Note: the PDK is modified. The flow below ran on ASAP7 with modified .lib files, in which the cells' delays, pin capacitances and power were randomly rescaled. The results are therefore not those of the original ASAP7. The other PDK files (.lef, .gds, wire RC) are unchanged.

<file path="src/rtl/regfile_mp.sv">
// regfile_mp: parametrised register file with NRD combinational read ports
// and two synchronous write ports. Port 1 has priority over port 0 when both
// write the same entry. One entry (ZERO_REG) is hardwired to zero.
//
// After reset a sequencer fills every entry with its own index. The zero
// register is filled with 0. While the sequencer runs, init_busy is high,
// all writes are ignored and every read port returns 0. The array itself has
// no reset; the sequencer takes care of initialising it.
//
// Optional feature, enabled by defining REGFILE_MP_BYPASS_EN:
//   Same-cycle write-through forwarding from the write ports to any read
//   port reading the same address. Port 1 has priority over port 0, and the
//   zero register always reads 0. When the macro is not defined, a write
//   shows up on rd in the cycle after the clock edge that commits it.
module regfile_mp #(
  parameter int DATA_W   = 64,
  parameter int ADDR_W   = 5,
  parameter int NRD      = 2,
  parameter int ZERO_REG = 31
) (
  input  logic                     clk,
  input  logic                     rst_n,
  input  logic [NRD*ADDR_W-1:0]    ra,
  output logic [NRD*DATA_W-1:0]    rd,
  input  logic                     we0,
  input  logic [ADDR_W-1:0]        wa0,
  input  logic [DATA_W-1:0]        wd0,
  input  logic                     we1,
  input  logic [ADDR_W-1:0]        wa1,
  input  logic [DATA_W-1:0]        wd1,
  output logic                     init_busy
);

  localparam int NREG = 2**ADDR_W;

  localparam logic [0:0] ST_INIT = 1'b0;
  localparam logic [0:0] ST_RUN  = 1'b1;

  localparam logic [ADDR_W-1:0] ZADDR    = ADDR_W'(ZERO_REG);
  localparam logic [ADDR_W-1:0] LAST_IDX = ADDR_W'(NREG - 1);

  logic [0:0]        state;
  logic [ADDR_W-1:0] cnt;
  logic [DATA_W-1:0] mem [NREG];

  logic running;
  logic wr0Ok;
  logic wr1Ok;

  assign running   = (state == ST_RUN);
  assign init_busy = (state == ST_INIT);

  // Port 1 always commits when it is enabled and is not aimed at the zero
  // register. Port 0 is dropped when port 1 writes the same entry, so
  // port 1 wins the conflict.
  assign wr1Ok = we1 && (wa1 != ZADDR);
  assign wr0Ok = we0 && (wa0 != ZADDR) && !(we1 && (wa1 == wa0));

  // Init sequencer: walk cnt over every entry once, then switch to RUN
  always_ff @(posedge clk or negedge rst_n) begin
    if (!rst_n) begin
      state <= ST_INIT;
      cnt   <= '0;
    end else if (state == ST_INIT) begin
      cnt <= cnt + ADDR_W'(1);
      if (cnt == LAST_IDX) begin
        state <= ST_RUN;
      end
    end
  end

  // Array update: index fill during INIT, the two write ports during RUN
  always_ff @(posedge clk) begin
    if (state == ST_INIT) begin
      if (cnt == ZADDR) begin
        mem[cnt] <= '0;
      end else begin
        mem[cnt] <= DATA_W'(cnt);
      end
    end else begin
      if (wr0Ok) begin
        mem[wa0] <= wd0;
      end
      if (wr1Ok) begin
        mem[wa1] <= wd1;
      end
    end
  end

  for (genvar k = 0; k < NRD; k++) begin : g_rd
    logic [ADDR_W-1:0] addr;
    logic [DATA_W-1:0] portData;

    assign addr = ra[k*ADDR_W +: ADDR_W];

    // Read mux: forced to 0 during INIT and for the zero register
    always_comb begin
      portData = '0;
      if (running && (addr != ZADDR)) begin
`ifdef REGFILE_MP_BYPASS_EN
        if (we1 && (wa1 == addr)) begin
          portData = wd1;
        end else if (we0 && (wa0 == addr)) begin
          portData = wd0;
        end else begin
          portData = mem[addr];
        end
`else
        portData = mem[addr];
`endif
      end
    end

    assign rd[k*DATA_W +: DATA_W] = portData;
  end

  // Flag unknown write enables in RUN; the write logic treats them as no write
  always @(posedge clk) begin
    if (rst_n && running) begin
      assert (!$isunknown({we0, we1}))
        else $error("regfile_mp: unknown write enable in RUN");
    end
  end

endmodule

</file>
<file path="config.mk">
export PLATFORM = asap7
export DESIGN_NAME = regfile_mp
export DESIGN_NICKNAME = d
export VERILOG_FILES = /design/src/rtl/regfile_mp.sv
export SDC_FILE = /design/constraint.sdc
export NUM_CORES = 2
export LEC_CHECK = 0
export ABC_AREA = 1
export BUFFER_PORTS_ARGS = -buffer_cell BUFx2_ASAP7_75t_R
export CAP_MARGIN = 10
export CORE_MARGIN = 0.75
export CORE_UTILIZATION = 65
export CORNER = WC
export DETAILED_ROUTE_END_ITERATION = 16
export HOLD_SLACK_MARGIN = 3.0
export PLACE_DENSITY = 0.84
export RECOVER_POWER = 25
export REMOVE_ABC_BUFFERS = 1
export SYNTH_ARGS = -nofsm -noshare
export SYNTH_HDL_FRONTEND = slang
export SYNTH_SLANG_ARGS = --single-unit
export TNS_END_PERCENT = 10
export WC_NLDM_LIB_FILES = /design/modified/asap7sc7p5t_AO_RVT_SS_nldm_211120.lib /design/modified/asap7sc7p5t_INVBUF_RVT_SS_nldm_220122.lib /design/modified/asap7sc7p5t_OA_RVT_SS_nldm_211120.lib /design/modified/asap7sc7p5t_SIMPLE_RVT_SS_nldm_211120.lib /design/modified/asap7sc7p5t_SEQ_RVT_SS_nldm_220123.lib
</file>
<file path="constraint.sdc">
# times in ps, capacitances in fF
create_clock -name clk -period 1880 [get_ports clk]
set_input_delay 94 -clock clk [delete_from_list [all_inputs] [get_ports clk]]
set_output_delay 94 -clock clk [all_outputs]
set_load 0.5 [all_outputs]
</file>
<file path="asap7_excerpts/config.mk">
# Excerpt of asap7/config.mk
# The design's config.mk overrides what is set with ?=.
export DONT_USE_CELLS          = *x1p*_ASAP7* *xp*_ASAP7*
export DONT_USE_CELLS          += SDF* ICG*
export PLACE_DENSITY ?= 0.60
export MIN_ROUTING_LAYER       ?= M2
export MIN_CLK_ROUTING_LAYER   ?= M4
export MAX_ROUTING_LAYER       ?= M7
</file>
<file path="asap7_excerpts/tech.lef">
# Excerpt of asap7/lef/asap7_tech_1x_201209.lef
LAYER M1
  TYPE ROUTING ;
  DIRECTION VERTICAL ;
  PITCH 0.036 ;
  WIDTH 0.018 ;
END M1
LAYER M2
  TYPE ROUTING ;
  DIRECTION HORIZONTAL ;
  WIDTH 0.018 ;
  PITCH 0.045 0.036 ;
END M2
LAYER M3
  TYPE ROUTING ;
  DIRECTION VERTICAL ;
  PITCH 0.036 ;
  WIDTH 0.018 ;
END M3
LAYER M4
  TYPE ROUTING ;
  DIRECTION HORIZONTAL ;
  PITCH 0.048 ;
  WIDTH 0.024 ;
END M4
LAYER M5
  TYPE ROUTING ;
  DIRECTION VERTICAL ;
  PITCH 0.048 ;
  WIDTH 0.024 ;
END M5
LAYER M6
  TYPE ROUTING ;
  DIRECTION HORIZONTAL ;
  PITCH 0.064 ;
  WIDTH 0.032 ;
END M6
LAYER M7
  TYPE ROUTING ;
  DIRECTION VERTICAL ;
  PITCH 0.064 ;
  WIDTH 0.032 ;
  TYPE ROUTING ;
  DIRECTION VERTICAL ;
END M7
# Excerpt of asap7/lef/asap7sc7p5t_28_R_1x_220121a.lef
SITE asap7sc7p5t
  CLASS CORE ;
  SIZE 0.054 BY 0.270 ;
END asap7sc7p5t
</file>
<file path="asap7_excerpts/setRC.tcl">
# Excerpt of asap7/setRC.tcl
# kohm/um and fF/um, for estimates until the routed wires are extracted.
set_layer_rc -layer M2 -resistance 4.62311E-02 -capacitance 1.84542E-01
set_layer_rc -layer M3 -resistance 3.63251E-02 -capacitance 1.53955E-01
set_layer_rc -layer M4 -resistance 2.03083E-02 -capacitance 1.89434E-01
set_layer_rc -layer M5 -resistance 1.93005E-02 -capacitance 1.71593E-01
set_layer_rc -layer M6 -resistance 1.18619E-02 -capacitance 1.76146E-01
set_layer_rc -layer M7 -resistance 1.25311E-02 -capacitance 1.47030E-01
set_wire_rc -signal -resistance 3.23151E-02 -capacitance 1.73323E-01
set_wire_rc -clock -resistance 5.13971E-02 -capacitance 1.44549E-01
</file>
<file path="asap7_excerpts/modified/cells.lib">
/* modified .lib: these are not the original PDK's values */
/* Excerpt of the modified library that the flow read. Cells: for some kinds of gate, the type with
   the most instances after synthesis. Some cells of the worst setup path after synthesis are
   included. Delay tables are given for some arcs of that path, cut to the rows and columns near its
   slews and loads. Where several tables fit an arc's edges, the slowest sets its delay; tables that
   set no delay on this path are left out. The other tables are samples, cut to their first index
   points. Units and nominal conditions, the same in each file, are given once. Everything else is
   left out. */
/* /design/modified/asap7sc7p5t_AO_RVT_SS_nldm_211120.lib (modified) */
library (asap7sc7p5t_AO_RVT_SS_nldm_211120) {
  delay_model : table_lookup;
  capacitive_load_unit (1,ff);
  leakage_power_unit : "1pW";
  time_unit : "1ps";
  voltage_unit : "1V";
  nom_voltage : 0.63;
  lu_table_template (delay_template_7x7_x1) {
    variable_1 : input_net_transition;
    variable_2 : total_output_net_capacitance;
  }
  cell (AO21x1_ASAP7_75t_R) {
    area : 0.08748;
    leakage_power () {
      value : 1100.94;
    }
    pin (Y) {
      direction : output;
      function : "(A1 * A2) + (B)";
      max_capacitance : 46.08;
    }
    pin (A1) {
      direction : input;
      capacitance : 0.560812;
    }
    pin (A2) {
      direction : input;
      capacitance : 0.575795;
    }
    pin (B) {
      direction : input;
      capacitance : 0.576764;
    }
  }
  cell (AOI21x1_ASAP7_75t_R) {
    area : 0.11664;
    pin (Y) {
      direction : output;
      function : "(!A1 * !B) + (!A2 * !B)";
      max_capacitance : 23.04;
      timing () {
        related_pin : "B";
        timing_sense : negative_unate;
        timing_type : combinational;
        when : "(A1 * !A2)";
        cell_fall (delay_template_7x7_x1) {
          index_1 ("40, 80, 160");
          index_2 ("0.36, 0.72");
          values ( \
            "24.7878, 28.7484", \
            "33.5616, 38.8965", \
            "46.1853, 53.4081" \
          );
        }
      }
    }
    pin (A1) {
      direction : input;
      capacitance : 1.1221;
    }
    pin (A2) {
      direction : input;
      capacitance : 0.965034;
    }
    pin (B) {
      direction : input;
      capacitance : 1.16232;
    }
  }
}
/* /design/modified/asap7sc7p5t_INVBUF_RVT_SS_nldm_220122.lib (modified) */
library (asap7sc7p5t_INVBUF_RVT_SS_nldm_211120) {
  lu_table_template (delay_template_7x7_x1) {
    variable_1 : input_net_transition;
    variable_2 : total_output_net_capacitance;
  }
  cell (BUFx2_ASAP7_75t_R) {
    area : 0.0729;
    leakage_power () {
      value : 2187.64;
    }
    pin (Y) {
      direction : output;
      function : "A";
      max_capacitance : 92.16;
      timing () {
        related_pin : "A";
        timing_sense : positive_unate;
        timing_type : combinational;
        cell_fall (delay_template_7x7_x1) {
          index_1 ("5, 10");
          index_2 ("2.88, 5.76");
          values ( \
            "55.9435, 69.6098", \
            "58.7757, 72.4614" \
          );
        }
      }
    }
    pin (A) {
      direction : input;
      capacitance : 0.56728;
    }
  }
  cell (INVx1_ASAP7_75t_R) {
    area : 0.04374;
    leakage_power () {
      value : 799.089;
    }
    pin (Y) {
      direction : output;
      function : "!A";
      max_capacitance : 46.08;
      timing () {
        related_pin : "A";
        timing_sense : negative_unate;
        timing_type : combinational;
        cell_rise (delay_template_7x7_x1) {
          index_1 ("40, 80, 160");
          index_2 ("1.44, 2.88");
          values ( \
            "43.4584, 59.7874", \
            "58.3224, 80.8769", \
            "77.5348, 109.05" \
          );
        }
      }
    }
    pin (A) {
      direction : input;
      capacitance : 0.596129;
    }
  }
}
/* /design/modified/asap7sc7p5t_OA_RVT_SS_nldm_211120.lib (modified) */
library (asap7sc7p5t_OA_RVT_SS_nldm_211120) {
  lu_table_template (delay_template_7x7_x1) {
    variable_1 : input_net_transition;
    variable_2 : total_output_net_capacitance;
  }
  power_lut_template (power_template_7x7_x1) {
    variable_1 : input_transition_time;
    variable_2 : total_output_net_capacitance;
  }
  cell (OA21x2_ASAP7_75t_R) {
    area : 0.10206;
    leakage_power () {
      value : 1472.45;
    }
    pin (Y) {
      direction : output;
      function : "(A1 * B) + (A2 * B)";
      max_capacitance : 92.16;
      internal_power () {
        related_pin : "B";
        when : "(!A1 * A2)";
        rise_power (power_template_7x7_x1) {
          index_1 ("5, 10");
          index_2 ("1.44, 2.88");
          values ( \
            "0.271178, 0.283091", \
            "0.267384, 0.278877" \
          );
        }
      }
    }
    pin (A1) {
      direction : input;
      capacitance : 0.533525;
    }
    pin (A2) {
      direction : input;
      capacitance : 0.564641;
    }
    pin (B) {
      direction : input;
      capacitance : 0.552872;
    }
  }
  cell (OAI21x1_ASAP7_75t_R) {
    area : 0.11664;
    pin (Y) {
      direction : output;
      function : "(!A1 * !A2) + (!B)";
      max_capacitance : 46.08;
      timing () {
        related_pin : "A2";
        timing_sense : negative_unate;
        timing_type : combinational;
        cell_rise (delay_template_7x7_x1) {
          index_1 ("20, 40, 80");
          index_2 ("0.72, 1.44, 2.88");
          values ( \
            "18.1565, 22.6158, 31.4105", \
            "22.0954, 27.1383, 36.3575", \
            "27.3828, 33.7434, 44.6732" \
          );
        }
      }
    }
    pin (A1) {
      direction : input;
      capacitance : 1.06937;
    }
    pin (A2) {
      direction : input;
      capacitance : 0.909342;
    }
    pin (B) {
      direction : input;
      capacitance : 1.21426;
    }
  }
  cell (OAI22x1_ASAP7_75t_R) {
    area : 0.1458;
    pin (Y) {
      direction : output;
      function : "(!A1 * !A2) + (!B1 * !B2)";
      max_capacitance : 46.08;
      timing () {
        related_pin : "A2";
        timing_sense : negative_unate;
        timing_type : combinational;
        when : "(!A1 * B1 * !B2)";
        cell_fall (delay_template_7x7_x1) {
          index_1 ("20, 40");
          index_2 ("0.72, 1.44");
          values ( \
            "16.6332, 19.7226", \
            "21.5497, 25.6716" \
          );
        }
      }
    }
    pin (A1) {
      direction : input;
      capacitance : 1.02583;
    }
    pin (A2) {
      direction : input;
      capacitance : 1.16978;
    }
    pin (B1) {
      direction : input;
      capacitance : 0.936181;
    }
    pin (B2) {
      direction : input;
      capacitance : 1.08001;
    }
  }
}
/* /design/modified/asap7sc7p5t_SIMPLE_RVT_SS_nldm_211120.lib (modified) */
library (asap7sc7p5t_SIMPLE_RVT_SS_nldm_211120) {
  lu_table_template (delay_template_7x7_x1) {
    variable_1 : input_net_transition;
    variable_2 : total_output_net_capacitance;
  }
  power_lut_template (power_template_7x7_x1) {
    variable_1 : input_transition_time;
    variable_2 : total_output_net_capacitance;
  }
  cell (AND2x2_ASAP7_75t_R) {
    area : 0.08748;
    leakage_power () {
      value : 2145.54;
    }
    pin (Y) {
      direction : output;
      function : "(A * B)";
      max_capacitance : 92.16;
      timing () {
        related_pin : "B";
        timing_sense : positive_unate;
        timing_type : combinational;
        cell_rise (delay_template_7x7_x1) {
          index_1 ("80, 160");
          index_2 ("1.44, 2.88, 5.76");
          values ( \
            "70.6182, 79.1008, 93.9706", \
            "89.1129, 97.9383, 112.556" \
          );
        }
      }
    }
    pin (A) {
      direction : input;
      capacitance : 0.496721;
    }
    pin (B) {
      direction : input;
      capacitance : 0.544331;
    }
  }
  cell (NAND2x1_ASAP7_75t_R) {
    area : 0.08748;
    leakage_power () {
      value : 693.532;
    }
    pin (Y) {
      direction : output;
      function : "(!A) + (!B)";
      max_capacitance : 46.08;
      timing () {
        related_pin : "A";
        timing_sense : negative_unate;
        timing_type : combinational;
        cell_rise (delay_template_7x7_x1) {
          index_1 ("5, 10, 20");
          index_2 ("0.72, 1.44, 2.88");
          values ( \
            "17.0587, 22.4678, 33.058", \
            "18.9325, 24.388, 35.0222", \
            "22.9641, 28.3865, 39.021" \
          );
        }
      }
      internal_power () {
        related_pin : "B";
        rise_power (power_template_7x7_x1) {
          index_1 ("5, 10, 20");
          index_2 ("0.72, 1.44, 2.88");
          values ( \
            "0.226058, 0.233128, 0.238272", \
            "0.216773, 0.225627, 0.231759", \
            "0.209564, 0.21434, 0.223279" \
          );
        }
      }
    }
    pin (A) {
      direction : input;
      capacitance : 0.897152;
    }
    pin (B) {
      direction : input;
      capacitance : 0.896711;
    }
  }
  cell (NOR2x1_ASAP7_75t_R) {
    area : 0.08748;
    leakage_power () {
      value : 1068.5;
    }
    pin (Y) {
      direction : output;
      function : "(!A * !B)";
      max_capacitance : 46.08;
      timing () {
        related_pin : "A";
        timing_sense : negative_unate;
        timing_type : combinational;
        cell_rise (delay_template_7x7_x1) {
          index_1 ("5, 10");
          index_2 ("0.72, 1.44, 2.88");
          values ( \
            "21.1959, 28.2641, 42.2461", \
            "23.6767, 30.7973, 44.8368" \
          );
        }
      }
    }
    pin (A) {
      direction : input;
      capacitance : 0.902597;
    }
    pin (B) {
      direction : input;
      capacitance : 0.917428;
    }
  }
  cell (OR2x2_ASAP7_75t_R) {
    area : 0.08748;
    leakage_power () {
      value : 1668.63;
    }
    pin (Y) {
      direction : output;
      function : "(A) + (B)";
      max_capacitance : 92.16;
      timing () {
        related_pin : "A";
        timing_sense : positive_unate;
        timing_type : combinational;
        cell_rise (delay_template_7x7_x1) {
          index_1 ("5, 10");
          index_2 ("1.44, 2.88, 5.76");
          values ( \
            "41.3473, 49.7578, 64.9799", \
            "44.3321, 52.7346, 68.0046" \
          );
        }
      }
    }
    pin (A) {
      direction : input;
      capacitance : 0.350045;
    }
    pin (B) {
      direction : input;
      capacitance : 0.360248;
    }
  }
  cell (TIEHIx1_ASAP7_75t_R) {
    area : 0.04374;
    leakage_power () {
      value : 0.677112;
    }
    pin (H) {
      direction : output;
      function : "1";
    }
  }
  cell (XOR2x2_ASAP7_75t_R) {
    area : 0.16038;
    leakage_power () {
      value : 2600.31;
    }
    pin (Y) {
      direction : output;
      function : "(A * !B) + (!A * B)";
      max_capacitance : 92.16;
      timing () {
        related_pin : "A";
        timing_sense : positive_unate;
        timing_type : combinational;
        when : "!B";
        cell_rise (delay_template_7x7_x1) {
          index_1 ("5, 10");
          index_2 ("1.44, 2.88, 5.76");
          values ( \
            "38.552, 45.6777, 57.9553", \
            "40.2519, 47.3624, 59.6313" \
          );
        }
      }
    }
    pin (A) {
      direction : input;
      capacitance : 0.660859;
    }
    pin (B) {
      direction : input;
      capacitance : 0.702902;
    }
  }
}
/* /design/modified/asap7sc7p5t_SEQ_RVT_SS_nldm_220123.lib (modified) */
library (asap7sc7p5t_SEQ_RVT_SS_nldm_220123) {
  lu_table_template (delay_template_7x7) {
    variable_1 : input_net_transition;
    variable_2 : total_output_net_capacitance;
  }
  power_lut_template (passive_power_template_7x1) {
    variable_1 : input_transition_time;
  }
  cell (DFFHQNx1_ASAP7_75t_R) {
    area : 0.2916;
    leakage_power () {
      value : 2203.77;
    }
    pin (QN) {
      direction : output;
      function : "IQN";
      max_capacitance : 46.08;
      timing () {
        related_pin : "CLK";
        timing_sense : non_unate;
        timing_type : rising_edge;
        cell_rise (delay_template_7x7) {
          index_1 ("5, 10");
          index_2 ("0.72, 1.44");
          values ( \
            "63.382, 70.4119", \
            "65.0445, 72.0696" \
          );
        }
      }
    }
    pin (CLK) {
      direction : input;
      capacitance : 0.504701;
      internal_power () {
        when : "(!D * !QN)";
        fall_power (passive_power_template_7x1) {
          index_1 ("5, 10, 20");
          values ( \
            "0.667927, 0.664815, 0.658751" \
          );
        }
      }
    }
    pin (D) {
      direction : input;
      capacitance : 0.59294;
    }
    ff (IQN,IQNN) {
      clocked_on : "CLK";
      next_state : "!D";
    }
  }
}
</file>
Results with the modified .lib:
### Yosys cells after proc, flatten, opt, wreduce, memory -nomap -nowiden

Memories as Yosys holds them, arrays and structs flattened.
Index checks and enable logic that the tools add are counted.

| word-level totals | value |
|---|---|
| output and inout bits | 129 |
| RAM bits | 2048 |
| word-level logic and storage cells | 39 |
| register bits after elaboration | 6 |
| memories kept | 1 |

Memory list:

| memory | words | width | read ports | clocked after memory_dff | wr ports | RTL line | RTL |
|---|---|---|---|---|---|---|---|
| mem | 32 | 64 | 2 | 0 | 2 | 44 | `logic [DATA_W-1:0] mem [NREG];` |

| cells by class | value |
|---|---|
| reduce and logical (&&, ||, !) cells | 8 |
| bitwise gates (word level) | 2 |
| add/subtract/negate cells | 1 |
| muxes and demuxes | 19 |
| equal/unequal tests | 6 |

Operators by type and width:

| cell | count |
|---|---|
| 64-bit two-way mux | 4 |
| 64-bit OR reduction | 1 |
| 5-bit != test (second input constant) | 4 |
| 1-bit two-way mux | 14 |
| 1-bit logical AND | 6 |
| 5-bit by 1-bit adder with 5-bit output (second input constant) | 1 |
| 5-bit == test | 1 |
| 5-bit == test (second input constant) | 1 |
| 5-bit two-way mux | 1 |
| 1-bit zero test | 1 |
| 1-bit inverter | 1 |
| 1-bit OR | 1 |

### Depth between registers and ports, before layout

| depth | value |
|---|---|
| depth after elaboration | 9 |
| mapped depth | 13 |

### Least setup slack after synthesis

OpenSTA, ideal clock, no wires.

| path | value |
|---|---|
| kind | input port to output port |
| start point | input port ra[5] |
| end point | output port rd[64] |
| data required time | 1786.0 ps |
| setup slack | 1061.5 ps |
| path buffers | 4 |
| stages | 11 |
| arrival time | 724.5 ps |
| cell sequence | BUFx2 INVx1 BUFx2 BUFx2 BUFx2 AND2x2 OAI22x1 OAI21x1 AOI21x1 OA21x2 OA21x2 |

| on the way | value |
|---|---|
| longest elaborated chain between the ends | 3 |
| elaborated cells on any way between the ends | 4 |

RTL lines:

| element | RTL line | RTL |
|---|---|---|
| start, declared | 23 | `input logic [NRD*ADDR_W-1:0] ra,` |
| branches (longest 2 deep; another with memory 32 x 64 bit) | -- |  |
| 64-bit two-way mux * | 99 | `if (running && (addr != ZADDR)) begin` |
| end, declared | 24 | `output logic [NRD*DATA_W-1:0] rd,` |

Every way passes the cells marked *.

### Cells and area after synthesis, for the excerpt's cell types

Instances and area:

| cell | count | total area (um2) |
|---|---|---|
| NAND2x1 | 4389 | 383.950 |
| OA21x2 | 2974 | 303.526 |
| OAI21x1 | 2621 | 305.713 |
| AO21x1 | 2478 | 216.775 |
| DFFHQNx1 | 2048 | 597.197 |
| BUFx2 | 1742 | 126.992 |
| INVx1 | 694 | 30.356 |
| NOR2x1 | 557 | 48.726 |
| AOI21x1 | 395 | 46.073 |
| OAI22x1 | 280 | 40.824 |
| AND2x2 | 137 | 11.985 |
| OR2x2 | 71 | 6.211 |
| XOR2x2 | 6 | 0.962 |
| TIEHIx1 | 1 | 0.044 |
| other types (24) | 1138 | 165.614 |
| all cells | 19531 | 2284.948 |

### Cell delays on the worst setup path before layout

OpenSTA, ideal clock, no wires.

| launch | value |
|---|---|
| kind | input port to output port |
| input arrival | 94.0 ps |

Arcs:

| cell | timing arc | edge in and out | slew at the input (ps) | output load (fF) | arc delay (ps) |
|---|---|---|---|---|---|
| BUFx2 | A->Y | fall->fall | 0.0 | 4.00 | 58.4 |
| INVx1 | A->Y | fall->rise | 47.0 | 1.70 | 49.2 |
| BUFx2 | A->Y | rise->rise | 59.3 | 5.51 | 96.7 |
| BUFx2 | A->Y | rise->rise | 78.4 | 5.67 | 106.3 |
| BUFx2 | A->Y | rise->rise | 81.2 | 5.69 | 107.5 |
| AND2x2 | B->Y | rise->rise | 81.6 | 1.17 | 69.4 |
| OAI22x1 | A2->Y | rise->fall | 27.8 | 0.91 | 19.5 |
| OAI21x1 | A2->Y | fall->rise | 24.1 | 1.16 | 21.8 |
| AOI21x1 | B->Y | rise->fall | 45.0 | 0.53 | 27.9 |
| OA21x2 | A1->Y | fall->fall | 44.4 | 0.53 | 40.5 |
| OA21x2 | A1->Y | fall->fall | 13.3 | 0.50 | 33.5 |

| at the end point | value |
|---|---|
| arrival time | 724.5 ps |
| data required time | 1786.0 ps |
| setup slack | 1061.5 ps |

Results with the modified .lib:
==> key figures <==
Cells and area
  – Fin area: 2316 µm²
  – Post-route insts no fill: 19660
  – Ratio of cells with drive above 1 in the final layout: 0.2697
  – Reg area: 599.5 µm²
  – Synth-to-layout area growth: 1.372%
  – Nets: 19050
  – Multi-input gate area: 1467 µm²
  – N_diodes: 0
  – Fillers: 18350

Route
  – DR vias/cell: 9.172
  – Drt total wl: around 64000 µm
  – Drt wl/cell: 3.255 µm
  – Antenna-violating nets left: 0
  – Initial DRT Pass Iterations: 8
  – M4 wire length: 13050 µm
  – DRC Markers: 0
  – WL M2: 18020 µm
  – Vias: 180300
  – Top Metal Used: M7
  – M3 wire length: between 30000 and 40000 µm
  – Starting DRT DRC Count: 3588

Timing
  – Setup TNS: 0 ps
  – Final period utilization: 0.8842
  – Hold WS: 39.91 ps
  – Max Clk Rate: 601.6 MHz
  – Layout Skew: 46.46 ps
  – Max Slew Vio Count: 1102
  – Minimum clock period: approximately 1700 ps
  – Finish-stage setup viols: 0
  – Fin. Hold Viols: 0
  – RSZ-0062 raised after global routing: false
  – Relative slew slack: -1.257
  – Worst-Margin Slew: roughly 720 ps

Setup path
  – Crit-path cells: INVx1 -> AND2x2 -> OA21x2 -> OAI21x1 -> BUFx2 -> OAI21x1 -> NAND3x2 -> OAI21x1 -> BUFx2 -> BUFx5 -> NAND2x1 -> OAI21x1
  – CP Data Required Time: 2186 ps
  – Critical path's largest stage delay: between 200 and 300 ps
  – Worst Setup Start Kind: flop
  – Crit end category: flop
  – Critical path class: reg -> reg
  – CP Depth: 12
  – Crit path buffers/inverters: 4
  – Crit-path max FO: 27
  – Top cell family by delay on the critical path: buffers and inverters
  – Crit path top cell by count: OAI21x1
  – Arrival time of the worst setup path: approximately 2000 ps
  – Slowest CP cell: BUFx2
  – Register-to-Register Path Depth: 12

Die
  – Die area: ~3700 µm²
  – Core Rows: 219
  – Die Span X: 60.79 µm
  – Die height: 60.79 µm
  – Initial core utilization: 0.6523
  – IO Count: 281
  – Core box area: about 3500 µm²

Logic synthesis
  – Cells after synthesis: 19530
  – Async S/R FF share, synth: 0.002921
  – Number of library cell types mapped by synthesis: 38
  – Main flop type after synthesis: DFFHQNx1
  – Yosys warnings: 1
  – Mapped Avg Cell Area: 0.1170 µm²
  – Synthesis-stage register bit count: 2054
  – Post-synthesis sequential area ratio: 0.2624
  – Netlist Area Pre-Place: 2285 µm²

GRT
  – Total global routing overflow: 0
  – Vias in the first global route: 155000
  – Pin count of the biggest net entering global routing: 84
  – First-pass GRT wire length: 92360 µm
  – Total track usage: 0.2004

Status
  – Failing checks: slew limit
  – Status: finished, violations left

CTS
  – Reg clk slew, reported paths: 45 ps
  – Postcts setup bufs: 0
  – TritonCTS Sinks: 2054
  – TritonCTS clock tree: built
  – Clock root buffer: BUFx16f
  – Worst skew pair latency: approximately 350 ps
  – Clk buf depth: 4
  – Htree depth: 3
  – CTS buffer count: 119

Job
  – Max-cap violation count: 0

Power and ir drop
  – Total power: 4.458 mW
  – Peak VDD IR: between 2 and 3 mV
  – P per Cell Area: around 1900 nW/µm²
  – Leakage: 22160 nW

Min path
  – Hold path depth: 6
  – Tightest Hold Check Type: in -> reg

Place
  – Post-Place Cells: 18920
  – Post-DP Area: 2214 µm²
  – Gpl congestion: 0.6043
  – Hpwl dp: 41160 µm
  – Number of I/O port buffers: 280
==> final cells by class <==
class / count / area share
clock buffers: 164 / 0.02613
clock inverters: 54 / 0.002524
inverters: 698 / 0.01353
multi-input cells: 14560 / 0.6333
flip-flops and latches: 2054 / 0.2588
well taps: 659 / 0.008296
tie cells: 6 / 0.0001133
repair buffers: 1457 / 0.05734
==> logic make-up after synthesis <==
family	synth area share
buffers and inverters	0.09544
AND/OR/NAND/NOR	0.2200
AO/OA/AOI/OAI	0.4215
XOR/XNOR	0.0006317
other	0.00001914
flip-flops	0.2624
==> power by group <==
part | internal (mW) | total [mW] | switching (mW) | leakage [nW]
logic | 0.632 | 1.02 | 0.368 | 16700
registers | 1.71 | 1.80 | 0.0891 | 3800
clock network | 1.21 | 1.64 | 0.432 | 1650
total | 3.55 | 4.46 | 0.888 | 22200
==> tightest hold or removal path, cell delays in order <==
cell and delay (ps):
BUFx2 40, BUFx2 61, BUFx2 109, OA21x2 52
NAND2x1 19, OAI21x1 13
==> final timing paths <==
path,startpoint,endpoint,slack [ps]
setup reg to reg,running$_DFF_PN0_,mem[23][62]$_DFFE_PP_,218
max in group asynchronous,rst_n,cnt[2]$_DFFE_PN0N_,1748
setup / recovery,running$_DFF_PN0_,mem[23][62]$_DFFE_PP_,218
hold reg to reg,mem[1][60]$_DFFE_PP_,mem[1][60]$_DFFE_PP_,71
min in group asynchronous,rst_n,cnt[0]$_DFFE_PN0N_,68
hold / removal,wd1[53],mem[3][53]$_DFFE_PP_,40
==> Yosys cell counts (all sizes together) (2+ instances only) <==
library cell  count  area [µm²]
OA22             70       10.21
OAI21          2621       305.7
DFFHQN         2048       597.2
OR2              71       6.211
AOI21           395       46.07
AOI221           13       2.654
OAI22           280       40.82
NOR3              2      0.3208
OR3              10      0.8748
NOR2            557       48.73
XNOR2             3      0.4811
AO21           2478       216.8
AOI211          172       30.09
DFFASRHQN         6       2.274
XOR2              6      0.9623
AND3             26       2.274
NAND2          4499       400.0
NAND3           193       32.00
BUF            2215       187.5
INV             698       30.60
OA221            10       2.333
AND2            137       11.98
OA21           2974       303.5
OA211            43       5.016
==> sequential cells by signal (all words and copies together) (netlist names) <==
register,count
mem,2048
cnt,5
running,1
==> metal layers <==
| layer | GRT usage | vias up |
|---|---|---|
| M1 | - | 64400 |
| M2 | 0.4587 | 97030 |
| M3 | 0.4181 | 17400 |
| M4 | 0.06453 | 1410 |
| M5 | 0.03309 | 37 |
| M6 | 0.0001660 | 2 |
| M7 | 0.00004457 | - |
==> stage by stage <==
step           setup slack, ps  utilization
2_1_floorplan            -4247            -
3_3_place_gp             465.7       0.6321
3_5_place_dp             462.4       0.6321
4_1_cts                  423.7       0.6618
5_1_grt                  191.1       0.6613
6_report                 217.7       0.6613
==> timing repair <==
action | in CTS | in global routing
resized for setup | 0 | 0
hold buffers | 517 | 0
hold endpoints to repair | 1571 | 0
==> cell usage in the layout, fill, tap and decap left out, types with 187 or more instances in the layout <==
master,count
OAI22x1,280
OAI21x1,2621
DFFHQNx1,2048
OA21x2,2974
NOR2x1,557
BUFx5,211
BUFx2,985
AO21x1,2478
NAND3x1,187
AOI21x1,395
NAND2x1,4397
INVx1,673
Note: power is estimated with default switching activity, not from simulation.
